<file path="src/rtl/mem_arbiter.sv">
// Round-robin arbiter sharing one memory port between a fetch and a data requester,
// with a per-transaction ack timeout. All outputs are registered.
module mem_arbiter #(
  parameter int unsigned AWIDTH  = 32,
  parameter int unsigned DWIDTH  = 32,
  parameter int unsigned TIMEOUT = 15
) (
  input  logic              a_clk,
  input  logic              a_rst,
  input  logic              a_i_f_syn,
  input  logic [AWIDTH-1:0] a_i_f_addr,
  output logic              a_o_f_ack,
  output logic              a_o_f_err,
  output logic [DWIDTH-1:0] a_o_f_rdata,
  input  logic              a_i_d_syn,
  input  logic              a_i_d_we,
  input  logic [AWIDTH-1:0] a_i_d_addr,
  input  logic [DWIDTH-1:0] a_i_d_wdata,
  output logic              a_o_d_ack,
  output logic              a_o_d_err,
  output logic [DWIDTH-1:0] a_o_d_rdata,
  output logic              a_o_m_syn,
  output logic              a_o_m_we,
  output logic [AWIDTH-1:0] a_o_m_addr,
  output logic [DWIDTH-1:0] a_o_m_wdata,
  input  logic              a_i_m_ack,
  input  logic [DWIDTH-1:0] a_i_m_rdata,
  output logic              a_o_busy
);

  localparam int unsigned CW = $clog2(TIMEOUT + 1);
  localparam logic [CW-1:0] CntLast = CW'(TIMEOUT - 1);

  typedef enum logic [1:0] {
    IDLE    = 2'd0,
    GRANT_F = 2'd1,
    GRANT_D = 2'd2
  } state_e;

  state_e            state_q, state_d;
  logic              lastGrantD_q, lastGrantD_d;
  logic [CW-1:0]     waitCnt_q, waitCnt_d;
  logic              mSyn_q, mSyn_d;
  logic              mWe_q, mWe_d;
  logic [AWIDTH-1:0] mAddr_q, mAddr_d;
  logic [DWIDTH-1:0] mWdata_q, mWdata_d;
  logic              fAck_q, fAck_d;
  logic              fErr_q, fErr_d;
  logic [DWIDTH-1:0] fRdata_q, fRdata_d;
  logic              dAck_q, dAck_d;
  logic              dErr_q, dErr_d;
  logic [DWIDTH-1:0] dRdata_q, dRdata_d;
  logic              busy_q, busy_d;
  logic              fElig, dElig;

  // A requester whose completion pulse is visible this cycle is still holding
  // syn for that cycle only, so it must not be re-granted.
  assign fElig = a_i_f_syn & ~fAck_q & ~fErr_q;
  assign dElig = a_i_d_syn & ~dAck_q & ~dErr_q;

  always_comb begin
    state_d      = state_q;
    lastGrantD_d = lastGrantD_q;
    waitCnt_d    = waitCnt_q;
    mSyn_d       = mSyn_q;
    mWe_d        = mWe_q;
    mAddr_d      = mAddr_q;
    mWdata_d     = mWdata_q;
    fAck_d       = 1'b0;
    fErr_d       = 1'b0;
    fRdata_d     = fRdata_q;
    dAck_d       = 1'b0;
    dErr_d       = 1'b0;
    dRdata_d     = dRdata_q;

    unique case (state_q)
      IDLE: begin
        if (fElig && (!dElig || lastGrantD_q)) begin
          state_d      = GRANT_F;
          mAddr_d      = a_i_f_addr;
          mWe_d        = 1'b0;
          mSyn_d       = 1'b1;
          lastGrantD_d = 1'b0;
          waitCnt_d    = '0;
        end else if (dElig) begin
          state_d      = GRANT_D;
          mAddr_d      = a_i_d_addr;
          mWe_d        = a_i_d_we;
          mWdata_d     = a_i_d_wdata;
          mSyn_d       = 1'b1;
          lastGrantD_d = 1'b1;
          waitCnt_d    = '0;
        end
      end
      GRANT_F, GRANT_D: begin
        // Ack takes priority over a timeout landing on the same edge.
        if (a_i_m_ack) begin
          state_d = IDLE;
          mSyn_d  = 1'b0;
          if (state_q == GRANT_F) begin
            fAck_d   = 1'b1;
            fRdata_d = a_i_m_rdata;
          end else begin
            dAck_d   = 1'b1;
            dRdata_d = a_i_m_rdata;
          end
        end else if (waitCnt_q == CntLast) begin
          state_d = IDLE;
          mSyn_d  = 1'b0;
          if (state_q == GRANT_F) fErr_d = 1'b1;
          else                    dErr_d = 1'b1;
        end else begin
          waitCnt_d = waitCnt_q + CW'(1);
        end
      end
      default: begin
        state_d = IDLE;
        mSyn_d  = 1'b0;
      end
    endcase

    busy_d = (state_d != IDLE);
  end

  always_ff @(posedge a_clk or posedge a_rst) begin
    if (a_rst) begin
      state_q      <= IDLE;
      lastGrantD_q <= 1'b1;
      waitCnt_q    <= '0;
      mSyn_q       <= 1'b0;
      mWe_q        <= 1'b0;
      mAddr_q      <= '0;
      mWdata_q     <= '0;
      fAck_q       <= 1'b0;
      fErr_q       <= 1'b0;
      fRdata_q     <= '0;
      dAck_q       <= 1'b0;
      dErr_q       <= 1'b0;
      dRdata_q     <= '0;
      busy_q       <= 1'b0;
    end else begin
      state_q      <= state_d;
      lastGrantD_q <= lastGrantD_d;
      waitCnt_q    <= waitCnt_d;
      mSyn_q       <= mSyn_d;
      mWe_q        <= mWe_d;
      mAddr_q      <= mAddr_d;
      mWdata_q     <= mWdata_d;
      fAck_q       <= fAck_d;
      fErr_q       <= fErr_d;
      fRdata_q     <= fRdata_d;
      dAck_q       <= dAck_d;
      dErr_q       <= dErr_d;
      dRdata_q     <= dRdata_d;
      busy_q       <= busy_d;
    end
  end

  assign a_o_f_ack   = fAck_q;
  assign a_o_f_err   = fErr_q;
  assign a_o_f_rdata = fRdata_q;
  assign a_o_d_ack   = dAck_q;
  assign a_o_d_err   = dErr_q;
  assign a_o_d_rdata = dRdata_q;
  assign a_o_m_syn   = mSyn_q;
  assign a_o_m_we    = mWe_q;
  assign a_o_m_addr  = mAddr_q;
  assign a_o_m_wdata = mWdata_q;
  assign a_o_busy    = busy_q;

endmodule

</file>
<file path="config.mk">
export PLATFORM = ihp-sg13g2
export DESIGN_NAME = mem_arbiter
export DESIGN_NICKNAME = d
export VERILOG_FILES = /design/src/rtl/mem_arbiter.sv
export SDC_FILE = /design/constraint.sdc
export NUM_CORES = 1
export LEC_CHECK = 0
export BUFFER_PORTS_ARGS = -buffer_cell sg13g2_buf_2
export CAP_MARGIN = 20
export CORE_MARGIN = 20
export CORE_UTILIZATION = 39
export CTS_CLUSTER_SIZE = 5
export DETAILED_ROUTE_END_ITERATION = 8
export PLACE_DENSITY = 0.67
export SYNTH_ARGS = -nofsm -noshare
export SYNTH_HDL_FRONTEND = slang
export SYNTH_SLANG_ARGS = --single-unit
</file>
<file path="constraint.sdc">
create_clock -name a_clk -period 3.8 [get_ports a_clk]
set_input_delay 0.38 -clock a_clk [delete_from_list [all_inputs] [get_ports a_clk]]
set_output_delay 0.38 -clock a_clk [all_outputs]
set_load 0.1 [all_outputs]
</file>
### After elaboration in Yosys (flattened, before gate mapping)

Index checks and enable logic that the tools add are counted.

| word-level totals | value |
|---|---|
| bits of input ports | 134 |
| register bits | 142 |

| operators by class | value |
|---|---|
| reduce and logical (&&, ||, !) cells | 14 |
| mux-type cells | 32 |
| equality and inequality tests | 7 |
| $add $sub $neg | 1 |
| bitwise logic cells | 10 |

Operator list:

| operator | count |
|---|---|
| 32-bit 2-to-1 mux | 2 |
| 1-bit 2-to-1 mux | 19 |
| 4-bit 2-to-1 mux | 4 |
| 3-bit AND reduction | 3 |
| 2-bit 2-to-1 mux | 4 |
| 4-bit case mux with 2 select lines | 1 |
| 3-bit inequality test (second input constant) | 2 |
| 1-bit NOT | 6 |
| 2-bit nonzero test | 3 |
| 4-bit by 1-bit adder with 4-bit output (second input constant) | 1 |
| 1-bit bitwise AND | 4 |
| 4-bit == test (second input constant) | 1 |
| 2-bit inequality test (second input constant) | 2 |
| 2-bit case mux with 2 select lines | 1 |
| 2-bit AND reduction | 2 |
| 4-bit AND reduction | 1 |
| 2-bit by 1-bit == test with 1-bit output (second input constant) | 1 |
| 2-bit == test (second input constant) | 1 |
| 2-bit logical NOT | 1 |
| 1-bit case mux with 2 select lines | 1 |
| 2-bit OR reduction | 1 |
| 1-bit logical AND | 1 |
| 1-bit logical NOT | 1 |
| 1-bit logical OR | 1 |

### Depth between registers and ports, before layout

Gate-level depths: netlist of run 1.

| depth | value |
|---|---|
| word-level depth | 9 |
| depth in mapped cells | 7 |

### Worst setup path after synthesis of run 1

No wires, ideal clock.

| path | value |
|---|---|
| kind | register to register |
| from | register dAck_q (netlist: a_o_d_ack) |
| to | register mAddr_q[10] (netlist: a_o_m_addr[10]) |
| path buffers | 2 |
| clock period less this slack | 1.286 ns |
| required time | 3.674 ns |
| data arrival time | 1.160 ns |
| stages on the path, launching flop included | 8 |
| path slack | 2.514 ns |
| cells stage by stage | dfrbpq_1 -> inv_1 -> and2_1 -> a21o_1 -> buf_8 -> buf_16 -> mux2_1 -> mux2_1 |

| on the way | value |
|---|---|
| cells in the longest elaborated chain, start to end | 8 |

RTL lines:

| item | RTL line | text |
|---|---|---|
| start, declared | 50 | `logic dAck_q, dAck_d;` |
| start signal, assigned | 152 | `dAck_q <= dAck_d;` |
| 1-bit NOT (*) | 59 | `assign dElig = a_i_d_syn & ~dAck_q & ~dErr_q;` |
| 1-bit bitwise AND (*) (2 in series) | 59 |  |
| 1-bit logical NOT | 78 | `if (fElig && (!dElig \|\| lastGrantD_q)) begin` |
| 1-bit logical OR | 78 |  |
| 1-bit logical AND | 78 |  |
| 2-bit nonzero test (no line) | -- |  |
| 2-bit AND reduction (no line) | -- |  |
| end signal, assigned | 147 | `mAddr_q <= mAddr_d;` |
| end, declared | 45 | `logic [AWIDTH-1:0] mAddr_q, mAddr_d;` |

Mark *: on every way between the ends. The rest lies on a longest branch, timed or not.
A chain may end at the register's enable or synchronous reset.

### Worst setup path in the final report of run 1

| path | value |
|---|---|
| from | register state_q[1] |
| to | register dRdata_q[12] (netlist: a_o_d_rdata[12]) |

| on the way | value |
|---|---|
| cells in the longest elaborated chain, start to end | 3 |

RTL lines:

| item | RTL line | text |
|---|---|---|
| start, declared | 40 | `state_e state_q, state_d;` |
| start signal, assigned | 142 | `state_q <= state_d;` |
| 2-bit by 1-bit == test with 1-bit output / 2-bit == test (equally long branches) | 76, 100 |  |
| 2-bit OR reduction / 1-bit NOT (equally long branches) | -- |  |
| 3-bit AND reduction (no line) (*) | -- |  |
| end signal, assigned | 154 | `dRdata_q <= dRdata_d;` |
| end, declared | 52 | `logic [DWIDTH-1:0] dRdata_q, dRdata_d;` |

Marks and branches as above.

==> results.md, run 1 <==
Outcome:
- The run finished, with violations left.
- The checks that failed: max-fanout violations.

Min path:
- The worst hold path terminates at a_o_d_err.
- The worst min-delay path startpoint is a_i_m_ack.
- The worst hold path was traced through 2 stages.
- The worst hold-check path type is in2reg.

Clocking:
- The number of H-tree levels is 5.
- Clock-pin slew was measured on the worst setup and hold paths at 0.02 ns.
- The maximum buffer depth of the clock tree is 3.
- The clock sink total is 142.
- The number of cells upsized or downsized after cts is 0.
- The clock tree from TritonCTS is built.
- The buffers inserted during post-CTS setup optimization is 0.
- Clock tree synthesis inserted a total of 49 buffers.
- The tree is rooted in a sg13g2_buf_8.
- The post-cts hold buffer count is 0.
- The insertion delay of the later-clocked pin in the worst-skew pair is 0.37 ns.

Floorplan:
- The die covers 0.0429 mm².
- Across the placement rows, the number of tap cells is 0.
- The effective utilization at floorplan is 40.2%.
- The row count is 43.
- The core region is 0.0271 mm².
- 269 I/O pins were placed.
- The die is 207 µm wide.
- The vertical die dimension is 207 µm.

Synth:
- The most common cell in the netlist is sg13g2_mux2_1.
- After synthesis, the mean cell area works out to 28.0 µm².
- The leading area contributor after synthesis is sg13g2_dfrbpq_1.
- The number of distinct library cells after synthesis is 26.
- In this run the biggest area consumer among cell types represents 63.9% of the synthesized area.
- The number of nets produced by synthesis is 522.
- In this run, synthesis produced a sequential element count of 142.
- The number of warnings reported in the yosys synthesis log is 1.
- Ranked by total cell area, the synthesized netlist is headed by sg13g2_dfrbpq_1 (64%), sg13g2_mux2_1 (27%), sg13g2_buf_8 (1.3%), sg13g2_buf_16 (1.3%), sg13g2_buf_4 (1.2%).
- The cell area after technology mapping is 0.0109 mm².
- By count the netlist is led by sg13g2_mux2_1 (160), sg13g2_dfrbpq_1 (142), sg13g2_inv_1 (10).
- The main flop type after synthesis is sg13g2_dfrbpq_1.
- The proportion of synthesized chip area in sequential cells is 63.9%.
- After technology mapping, the gate count stands at 388.

Timing:
- The final total negative setup slack is 0 ns.
- The max-slew violation total from the final report came to 0.
- The worst hold slack is 0.200 ns.
- The remaining max-slew budget at the tightest pin is 86.3%.
- Setup repair after global routing left no endpoint under its margin.
- The clock arrives with 0.00543 ns of skew.
- The number of max-fanout violations in the final report was 1.
- The routed design could run at a clock period as short as 1.55 ns.
- The transition time at the pin with the least slew margin is 0.343 ns.
- The worst path meets setup with 2.25 ns of slack.
- Setup violations remaining at the end of the flow were counted as 0.
- The upper clock frequency limit is 0.643 GHz.
- The hold violation count in the final report is 0.
- The part of the cycle the worst path needs is 40.9%.

Global route:
- Entering global routing, the biggest net connects 17 pins.
- Global routing used 7.68% of the available tracks across all layers.
- The global-route wire length before repair is 36200 µm.
- Summed over all layers, the global routing overflow is 0.
- The via count of the first global-routing pass is 4771.
- The number of antenna violations at the first check in global routing is 0.

Cells and area:
- The finished layout holds 741 standard cells, fillers aside.
- From synthesis to final layout, the design area changed by 35.7%.
- The diode insertion count for antenna repair is 0.
- The proportion of layout cells with a drive suffix above 1 is 44.5%.
- Once layout is complete, the utilization of the core stands at 54.6%.
- The total number of nets in the final design is 863.

Placed design:
- The congestion estimate from routability-driven global placement came to 0.613.
- Detailed placement finished with a half-perimeter wire length of 20400 µm.
- Timing analysis after detailed placement gives a worst setup slack of 2.03 ns.
- Input and output buffers added on the ports amount to 268.
- Including well taps, the total number of placed cells is 678.

Routing:
- Using the TritonRoute via totals, the vias-per-cell ratio works out to 5.51.
- The total wirelength of the detailed-routed design is 25100 µm.
- The final routed wire length divided by cell count is 33.9 µm.
- The final antenna-violating net count is 0.
- After detailed routing, the number of remaining DRC violations is 0.
- After the first detailed-routing iteration, the DRC count stood at 95.
- The pre-antenna-repair detailed-routing pass consisted of 4 iterations.
- The vias after detailed routing is 4081.

Worst setup path:
- The critical path endpoint category is a flop.
- The worst setup path is of the reg2reg kind.
- The launching point of the worst reg2reg path is state_q[1].
- The number of cell instances on the worst register-to-register path is 6.
- STA puts the critical path data required time at 4.04 ns.
- In this run the worst path has a maximum fanout of 8.
- Data on the critical path arrives at its endpoint at 1.80 ns.
- The worst setup path is launched from a flop.
- The endpoint identified for the worst register-to-register timing path is a_o_d_rdata[12].
- In this run the register-to-register setup slack is 2.25 ns.

Power:
- The worst-case IR drop observed on VDD is 4430 µV.
- In this run the static leakage power is 902 nW.
- The power density of the placed cells is 610 mW/mm².

Job:
- Across the run, the number of max-cap violations was 0.
cell families after synthesis:
logic type	synth area share, %
muxes	26.9
AOI/OAI and AO/OA	1.25
DFF	63.9
buffers and inverters	4.58
and+or+nand+nor	3.38
metrics by stage:
step	cell area, µm²	total power [mW]
floorplan	10900	6.52
global placement	13200	7.23
detailed placement	13200	7.26
CTS	14800	9.07
global route	14800	9.30
finish	14800	9.01
worst max path at each step:
stage	from	endpoint	slack, ns	depth (start not counted)
2_1_floorplan	a_rst	a_o_busy	0.79	1
3_3_place_gp	a_i_d_syn	a_o_m_wdata[29]	2.10	8
3_5_place_dp	a_i_d_syn	a_o_m_wdata[4]	2.03	8
4_1_cts	state_q[1]	a_o_d_rdata[12]	2.22	6
5_1_grt	state_q[1]	a_o_d_rdata[12]	2.12	6
6_report	state_q[1]	a_o_d_rdata[12]	2.25	6
placed cells by master, fill, tap and decap left out, drive strengths merged:
cell / Yosys / final
a21o: 2 / 2
a21oi: 4 / 4
a22oi: 1 / 1
and2: 1 / 1
buf: 22 / 361
dfrbpq: 142 / 142
inv: 10 / 24
mux2: 161 / 161
nand2: 9 / 9
nand2b: 2 / 2
nand3: 3 / 3
nor2: 6 / 6
nor2b: 6 / 6
nor3: 4 / 4
nor4: 3 / 3
o21ai: 7 / 7
or2: 5 / 5
flip-flops by register name, indices dropped and copies added (netlist names):
signal,count
a_o_d_ack,1
lastGrantD_q,1
a_o_m_we,1
a_o_f_err,1
a_o_m_syn,1
waitCnt_q,4
a_o_d_err,1
a_o_busy,1
a_o_m_addr,32
a_o_f_rdata,32
a_o_d_rdata,32
a_o_f_ack,1
state_q,2
a_o_m_wdata,32
worst max-delay path, stage by stage, from the launching register on:
cell,delay (ns)
sg13g2_dfrbpq_1,0.20
sg13g2_buf_1,0.15
sg13g2_nor2b_1,0.17
sg13g2_nand2_1,0.25
sg13g2_buf_1,0.24
sg13g2_buf_1,0.24
sg13g2_mux2_1,0.18
report_power, final:
group          switching [mW]  internal [mW]  total (mW)
Clock                   0.529           1.26        1.79
Sequential              0.261           3.02        3.28
Combinational            2.95          0.989        3.94
metal layers:
metal	global-route usage [%]	up-vias	wire length (µm)
Metal5	0	-	0
Metal1	-	2177	-
Metal3	14.4	9	13200
Metal4	0	0	68
Metal2	16.5	1895	11900
area by class of cell:
cell class	instances	area (µm²)
clock inverter	14	76.2
sequential	142	6960
clock buffer	49	1500
timing repair buffer	312	2750
fill	1389	12300
multi-input combinational	214	3430
inverter	10	54.4
Power figures use the tool's default switching activity.
==> run 2, diff against run 1 <==
- PLACE_DENSITY: 0.67 -> 0.7
- clock period: 3.8 -> 1.36 ns (I/O delays scaled with it)
==> results.md, run 2 (synthesis gave the netlist of run 1 again) <==
Floorplan:
- Once the floorplan was initialized, standard cells occupied 40.2% of the core.
- The number of top-level pins is 269.
- The floorplan step defined a core boundary enclosing 0.0271 mm².
- The number of well-tap cells placed is 0.
- The horizontal die dimension is 207 µm.
- From bottom edge to top edge, the die measures 207 µm.
- The floorplan step defined a die boundary enclosing 0.0429 mm².
- In this run the core area contains 43 standard-cell rows.

Power:
- Summed over all cells, the static leakage comes to 858 nW.
- Across the VDD grid, the largest voltage drop is 16500 µV.
- Power spread over the standard cell area amounts to 1580 mW/mm².
- The power after layout is 25.4 mW.

Clocking:
- The maximum buffer depth of the clock tree is 3.
- The number of clock buffers inserted by TritonCTS is 49.
- Buffers inserted to repair hold after CTS numbered 66.
- The number of cells upsized or downsized after cts is 0.
- The clock-pin slew reported for the worst setup and hold paths after clock tree synthesis is 0.03 ns.
- The tree built by TritonCTS fans out to 142 sinks.
- The number of H-tree levels is 5.
- Clock latency on the worst-skew pair, taken at its later pin, is 0.37 ns.
- The clock tree from TritonCTS is built.
- The buffers inserted during post-CTS setup optimization is 0.
- The root cell of the clock tree is sg13g2_buf_8.

Worst setup path:
- The slack of the worst reg-to-reg path is 0.19 ns.
- Among cell families on the critical path, the largest total delay comes from simple AND/OR/NAND/NOR gates.
- The arrival time reported for the critical path endpoint is 1.42 ns.
- The data required time at the worst endpoint is 1.60 ns.
- The number of cell instances on the worst register-to-register path is 4.
- The critical path goes through nor2b_1 -> nand2_1 -> buf_1 -> mux2_1.
- STA classifies the critical path startpoint as a flop.
- The setup path with the least slack is of type reg2reg.
- The number of buffers and inverters on the critical path is 1.
- The highest fanout seen on the critical path is 8.
- In this design, the stage delay of the slowest critical-path cell is 0.25 ns.
- In this run the critical register-to-register path is captured at a_o_d_rdata[4].
- The critical path endpoint category is a flop.
- The worst register-to-register path begins at state_q[1].
- The worst-path cell with the longest stage delay is sg13g2_buf_1.

Global route:
- The global-route wire length before repair is 37600 µm.
- The Metal2 usage in global routing is 19.8%.
- In the global route stage, Metal3 resource usage came out at 12.6%.
- The total routing usage reported by global routing is 7.95%.
- The via count of the first global-routing pass was 5037.
- The global routing stage identified its most utilized layer as Metal2.
- The number of antenna violations at the first check in global routing is 0.
- The Metal4 capacity usage during global routing is 0.136%.
- The total global routing overflow is 0.
- Entering global routing, the biggest net connects 17 pins.

Cells and area:
- Leaving out fill and tap cells, the most frequent cell in the layout is sg13g2_buf_2.
- The top cell types in the final layout, fill and taps aside, are sg13g2_buf_2 (280), sg13g2_mux2_1 (160), sg13g2_dfrbpq_1 (142).
- The proportion of layout cells with a drive suffix above 1 is 42.5%.
- The summed area of non-filler cells in the final layout is 0.0160 mm².
- The repair_antennas step left the layout with diodes totalling 0.
- Once layout is complete, the cells apart from fillers number 818.
- The final layout contains 940 nets.
- At the end of the flow the core is filled with cells to 59.2%.
- Compared with the post-synthesis result, the final layout area differs by 47.2%.

Timing:
- The clock skew is 0.00538 ns.
- Setup repair after global routing left no endpoint under its margin.
- The final total negative setup slack is 0 ns.
- The number of max-fanout violations in the final report is 1.
- The setup slack after layout is 0.189 ns.
- The worst hold slack is 0.0261 ns.
- The count of endpoints failing setup in the final report is 0.
- The upper clock frequency limit is 0.854 GHz.
- The transition time at the pin with the least slew margin is 0.253 ns.
- Counting I/O delays and the setup requirement, the final critical path takes 1.17 ns.
- The max-slew violation total from the final report came to 0.
- The hold violation count in the final report is 0.
- The part of the cycle the worst path needs is 86.1%.
- Headroom to the max-slew limit came out at 89.9%.

Placed design:
- The count of buffers added on input and output ports is 268.
- Prior to clock tree synthesis, the placed netlist has a worst setup slack of 0.119 ns.
- The final weighted congestion in routability-driven placement is 0.587.
- The half-perimeter wire length after placement is 20000 µm.
- In this run, placement finished with an instance count of 689.
- The placed cell area is 0.0134 mm².

Outcome:
- The final reports fail on max-fanout violations.
- The flow ran to the end, but the final reports show violations.

Routing:
- The DRC violation total after the first TritonRoute iteration is 126.
- Dividing the detail-routed via count by the number of cells gives 5.30.
- The detailed-router iteration count before antenna repair is 4.
- After detailed routing, the number of remaining DRC violations is 0.
- The total wirelength of the detailed-routed design is 25900 µm.
- Once detail routing completed, the nets flagged for antenna violations numbered 0.
- The vias after detailed routing is 4332.
- The final routed wire length divided by cell count is 31.7 µm.

Job:
- The max-cap check violation count is 0.

Min path:
- The worst hold-check path type is in2reg.
- The number of cells traversed by the worst hold path is 4.
- The startpoint identified for the worst hold timing path is a_i_f_syn.
- For hold timing, the worst endpoint is lastGrantD_q.
[run 2: layer usage]
layer   vias up  part of all wire [%]  routed length, µm
Metal2     1967                    54              14100
Metal3       33                    45              11600
Metal5        -                     0                  0
Metal4        0                  0.76                197
Metal1     2332                     -                  -
[run 2: cell type report]
type / count / area (µm²)
Clock buffer: 49 / 1500
Sequential cell: 142 / 6960
Inverter: 10 / 59.9
Clock inverter: 14 / 76.2
Timing Repair Buffer: 389 / 4000
Multi-Input combinational cell: 214 / 3430
Fill cell: 1272 / 11000
[run 2: worst max-delay path by stage]
| stage | from | endpoint | depth (start not counted) |
|---|---|---|---|
| after global routing | state_q[1] | a_o_d_rdata[4] | 4 |
| after floorplan | a_o_d_ack | a_o_m_addr[10] | 7 |
| after CTS | state_q[1] | a_o_d_rdata[4] | 4 |
| after global placement | a_i_d_syn | a_o_m_addr[21] | 8 |
| final | state_q[1] | a_o_d_rdata[4] | 4 |
| after detailed placement | a_i_d_syn | a_o_m_addr[18] | 8 |
[run 2: where the power goes]
part / internal [mW] / switching [mW] / total (mW)
Sequential: 8.45 / 0.697 / 9.14
Combinational: 2.96 / 8.27 / 11.2
Clock: 3.51 / 1.49 / 5.01
[run 2: worst reg2reg max path, stage by stage (launching register included)]
cell             delay (ns)
sg13g2_dfrbpq_1        0.22
sg13g2_nor2b_1         0.17
sg13g2_nand2_1         0.22
sg13g2_buf_1           0.25
sg13g2_mux2_1          0.19
==> run 3, diff against run 2 <==
- ABC_AREA: default -> 1
- PLACE_DENSITY: 0.7 -> 0.69
==> results.md, run 3 <==
Outcome:
- The run finished, with violations left.
- The final reports fail on max-fanout violations.

Worst setup path:
- The biggest cell delay along the critical path is 0.19 ns.
- The largest individual stage delay along the critical path comes from the cell sg13g2_dfrbpq_1.
- The critical path goes through inv_1 -> nor2_1 -> nand2_1 -> buf_2 -> buf_1 -> o21ai_1.
- The critical path endpoint category is a flop.
- The highest fanout seen on the critical path is 8.
- For the worst setup path, the data arrival time is 1.38 ns.
- The data required time at the worst endpoint is 1.57 ns.
- By startpoint and endpoint, the worst setup path is classified as reg2reg.
- The worst setup path is launched from a flop.

Timing:
- Setup violations remaining at the end of the flow were counted as 0.
- The remaining max-slew budget at the tightest pin is 90.0%.
- At the pin with the least slew margin, the transition time is 0.251 ns.
- Across all hold checks on the routed design, the worst slack comes to 0.0206 ns.
- The clock skew is 0.00425 ns.
- The number of max-fanout violations in the final report came to 1.
- The final total negative setup slack is 0 ns.
- Based on the critical path, the design can be clocked at up to 0.856 GHz.
- The hold violation count in the final report is 0.
- The part of the cycle the worst path needs is 85.9%.
- The max-slew violation total from the final report came to 0.
- Setup repair after global routing left no endpoint under its margin.
- The minimum clock period is 1.17 ns.
- The setup slack after layout is 0.191 ns.

Synth:
- The flip-flop and latch count after synthesis is 142.
- The proportion of synthesized chip area in sequential cells is 60.1%.
- After synthesis, the most frequently instantiated cells are sg13g2_nand2_1 (215), sg13g2_dfrbpq_1 (142), sg13g2_inv_1 (142).
- The number of warnings reported in the yosys synthesis log is 1.
- The share of the synthesized area in the top cell type is 60.1%.
- The cell count after synthesis is 738.
- After synthesis the cells add up to 0.0116 mm².
- Synthesis produced a netlist with a net count of 872.
- The most common cell in the netlist is sg13g2_nand2_1.
- The main flop type after synthesis is sg13g2_dfrbpq_1.
- Sorting the synthesized cells by area gives the leading types as sg13g2_dfrbpq_1 (60%), sg13g2_nand2_1 (13%), sg13g2_o21ai_1 (7.8%), sg13g2_inv_1 (6.7%), sg13g2_nand3_1 (5.3%).
- The number of distinct library cells after synthesis is 20.
- The mean instance size in the synthesized netlist is 15.7 µm².
- The leading area contributor after synthesis is sg13g2_dfrbpq_1.

Clocking:
- Clock tree synthesis found a total of 142 sinks.
- The clock reaches the later pin of the worst-skew pair after 0.36 ns.
- The number of clock buffers inserted by TritonCTS is 49.
- The buffers inserted during post-CTS setup optimization is 0.
- TritonCTS built the clock tree.
- The maximum buffer depth of the clock tree is 3.
- The root cell of the clock tree is sg13g2_buf_8.
- The number of H-tree levels is 5.
- The clock-pin slew reported for the worst setup and hold paths after clock tree synthesis is 0.03 ns.

Power:
- Dividing total power by cell area gives a power density of 1420 mW/mm².
- In this run, the combinational gates consume 42.3% of the power.
- The leakage power is 869 nW.
- The design draws 24.1 mW.
- Of the total power, the share spent switching nets is 42.7%.
- In this run the power spent charging and discharging nets is 10.3 mW.
- Internal power comes to 13.8 mW.
- IR analysis of the VDD net gives a maximum drop of 29200 µV.
- The sequential share of power is 37.0%.
- The clock network power share is 20.7%.

Global route:
- The total overflow left after global routing is 0.
- The number of antenna violations at the first check in global routing came to 0.
- Entering global routing, the biggest net connects 17 pins.
- The global-route wire length before repair is 44400 µm.
- The total routing usage reported by global routing is 8.67%.
- The via count of the first global-routing pass is 6352.

Routing:
- The detailed-route DRC error count is 0.
- Dividing the detail-routed wire length by the instance count gives 25.3 µm.
- After the first detailed-routing iteration, the DRC count stood at 221.
- The vias after detailed routing is 6116.
- The routed wire length on Metal4 is 434 µm.
- The detailed-router iteration count before antenna repair is 4.
- The ratio of routed vias to standard cells is 5.15.
- The final antenna-violating net count is 0.
- In the detailed route, the total length drawn on Metal3 is 14000 µm.
- Summed over all layers, the routed wires come to 30000 µm.
- The Metal2 wire length is 15600 µm.

Floorplan:
- After floorplanning, the core was divided into 44 placement rows.
- The number of well-tap cells placed is 0.
- The die area is 0.0451 mm².
- The horizontal die dimension is 212 µm.
- The core footprint is 0.0286 mm².
- The initial utilization of the core area, before any placement, comes to 40.5%.
- The number of top-level pins is 269.
- The vertical die dimension is 212 µm.

Placed design:
- At the end of routability-driven placement, the weighted congestion stood at 0.600.
- Prior to clock tree synthesis, the placed netlist has a worst setup slack of 0.187 ns.
- Detailed placement finished with a half-perimeter wire length of 22600 µm.
- The cell total after placement is 1053.
- The count of input and output buffers is 268.

Cells and area:
- Of the cells placed in the final design, the portion with a size suffix greater than 1 is 28.5%.
- The top cell types in the final layout, fill and taps aside, are sg13g2_buf_2 (279), sg13g2_nand2_1 (215), sg13g2_inv_1 (155).
- The most frequent standard cell in the layout excluding fill and tap cells is sg13g2_buf_2.
- The count of non-filler cells in the finished layout is 1188.
- The total number of nets in the final design is 1310.
- The repair_antennas step left the layout with diodes totalling 0.
- The layout overhead on the synthesized area is 46.4%.

Job:
- The max-cap check violation count is 0.

Min path:
- The tightest min-delay check is of the in2reg type.
## run 3: cell types whose count changed after synthesis, moves of 7 or more
cell,change
sg13g2_nand3_1,+65
sg13g2_buf_4,-7
sg13g2_buf_2,+18
sg13g2_buf_1,+8
sg13g2_nand2_1,+208
sg13g2_mux2_1,-160
sg13g2_o21ai_1,+93
sg13g2_nor2_1,+9
sg13g2_inv_1,+132
## run 3: stage by stage
step | util [%] | instance area (µm²)
floorplan | - | 11600
global placement | 49.7 | 14200
detailed placement | 49.7 | 14200
CTS | 59.3 | 17000
global route | 59.3 | 17000
finish | 59.3 | 17000
## run 3: logic make-up (layout without fill, tap and decap cells)
logic type / count (synthesis) / after routing / synth area share [%]
buffers and inverters: 184 / 634 / 11.0
and+or+nand+nor: 308 / 308 / 20.7
DFF: 142 / 142 / 60.1
AOI/OAI and AO/OA: 104 / 104 / 8.15
## run 3: what timing repair did
action	in CTS	in global routing
hold buffers	72	0
hold endpoints to repair	104	0
gates resized for setup	0	0
## run 3: layout make-up
type	count	area, µm²
clock inverter	14	76.2
clock buffer	49	1500
fill	1495	11600
multi-input combinational	412	3350
timing repair buffer	428	4290
sequential	142	6960
inverter	143	786
## run 3: per-layer routing
layer / GRT usage (%) / share of wire, % / up-vias
Metal5: 0 / 0 / -
Metal4: 0.0295 / 1.4 / 0
Metal1: - / - / 3263
Metal3: 14.4 / 47 / 96
Metal2: 21.0 / 52 / 2757
## run 3: critical path, delay by kind of cell (launching register included)
family          cells  cell delay, ns
buf+inv             3            0.37
compound gates      1            0.16
flops               1            0.19
simple gates        2            0.30
## run 3: worst paths after layout
check	from	endpoint	slack (ns)	cells after the start
max	state_q[1]	a_o_d_rdata[26]	0.19	6
min	a_i_d_addr[3]	a_o_m_addr[3]	0.02	5
max reg2reg	state_q[1]	a_o_d_rdata[26]	0.19	6
min reg2reg	a_o_d_rdata[19]	a_o_d_rdata[19]	0.28	2
max in group asynchronous	a_rst	a_o_m_addr[28]	0.81	4
min in group asynchronous	a_rst	a_o_m_wdata[31]	0.14	3
## run 3: power groups by stage
stage / Combinational [mW] / Clock (mW) / Sequential (mW)
finish: 10.2 / 5.00 / 8.92
global route: 10.7 / 5.27 / 9.06
CTS: 10.2 / 5.06 / 8.93
detailed placement: 10.1 / 0 / 8.94
global placement: 10.0 / 0 / 8.93
floorplan: 2.03 / 0 / 14.8
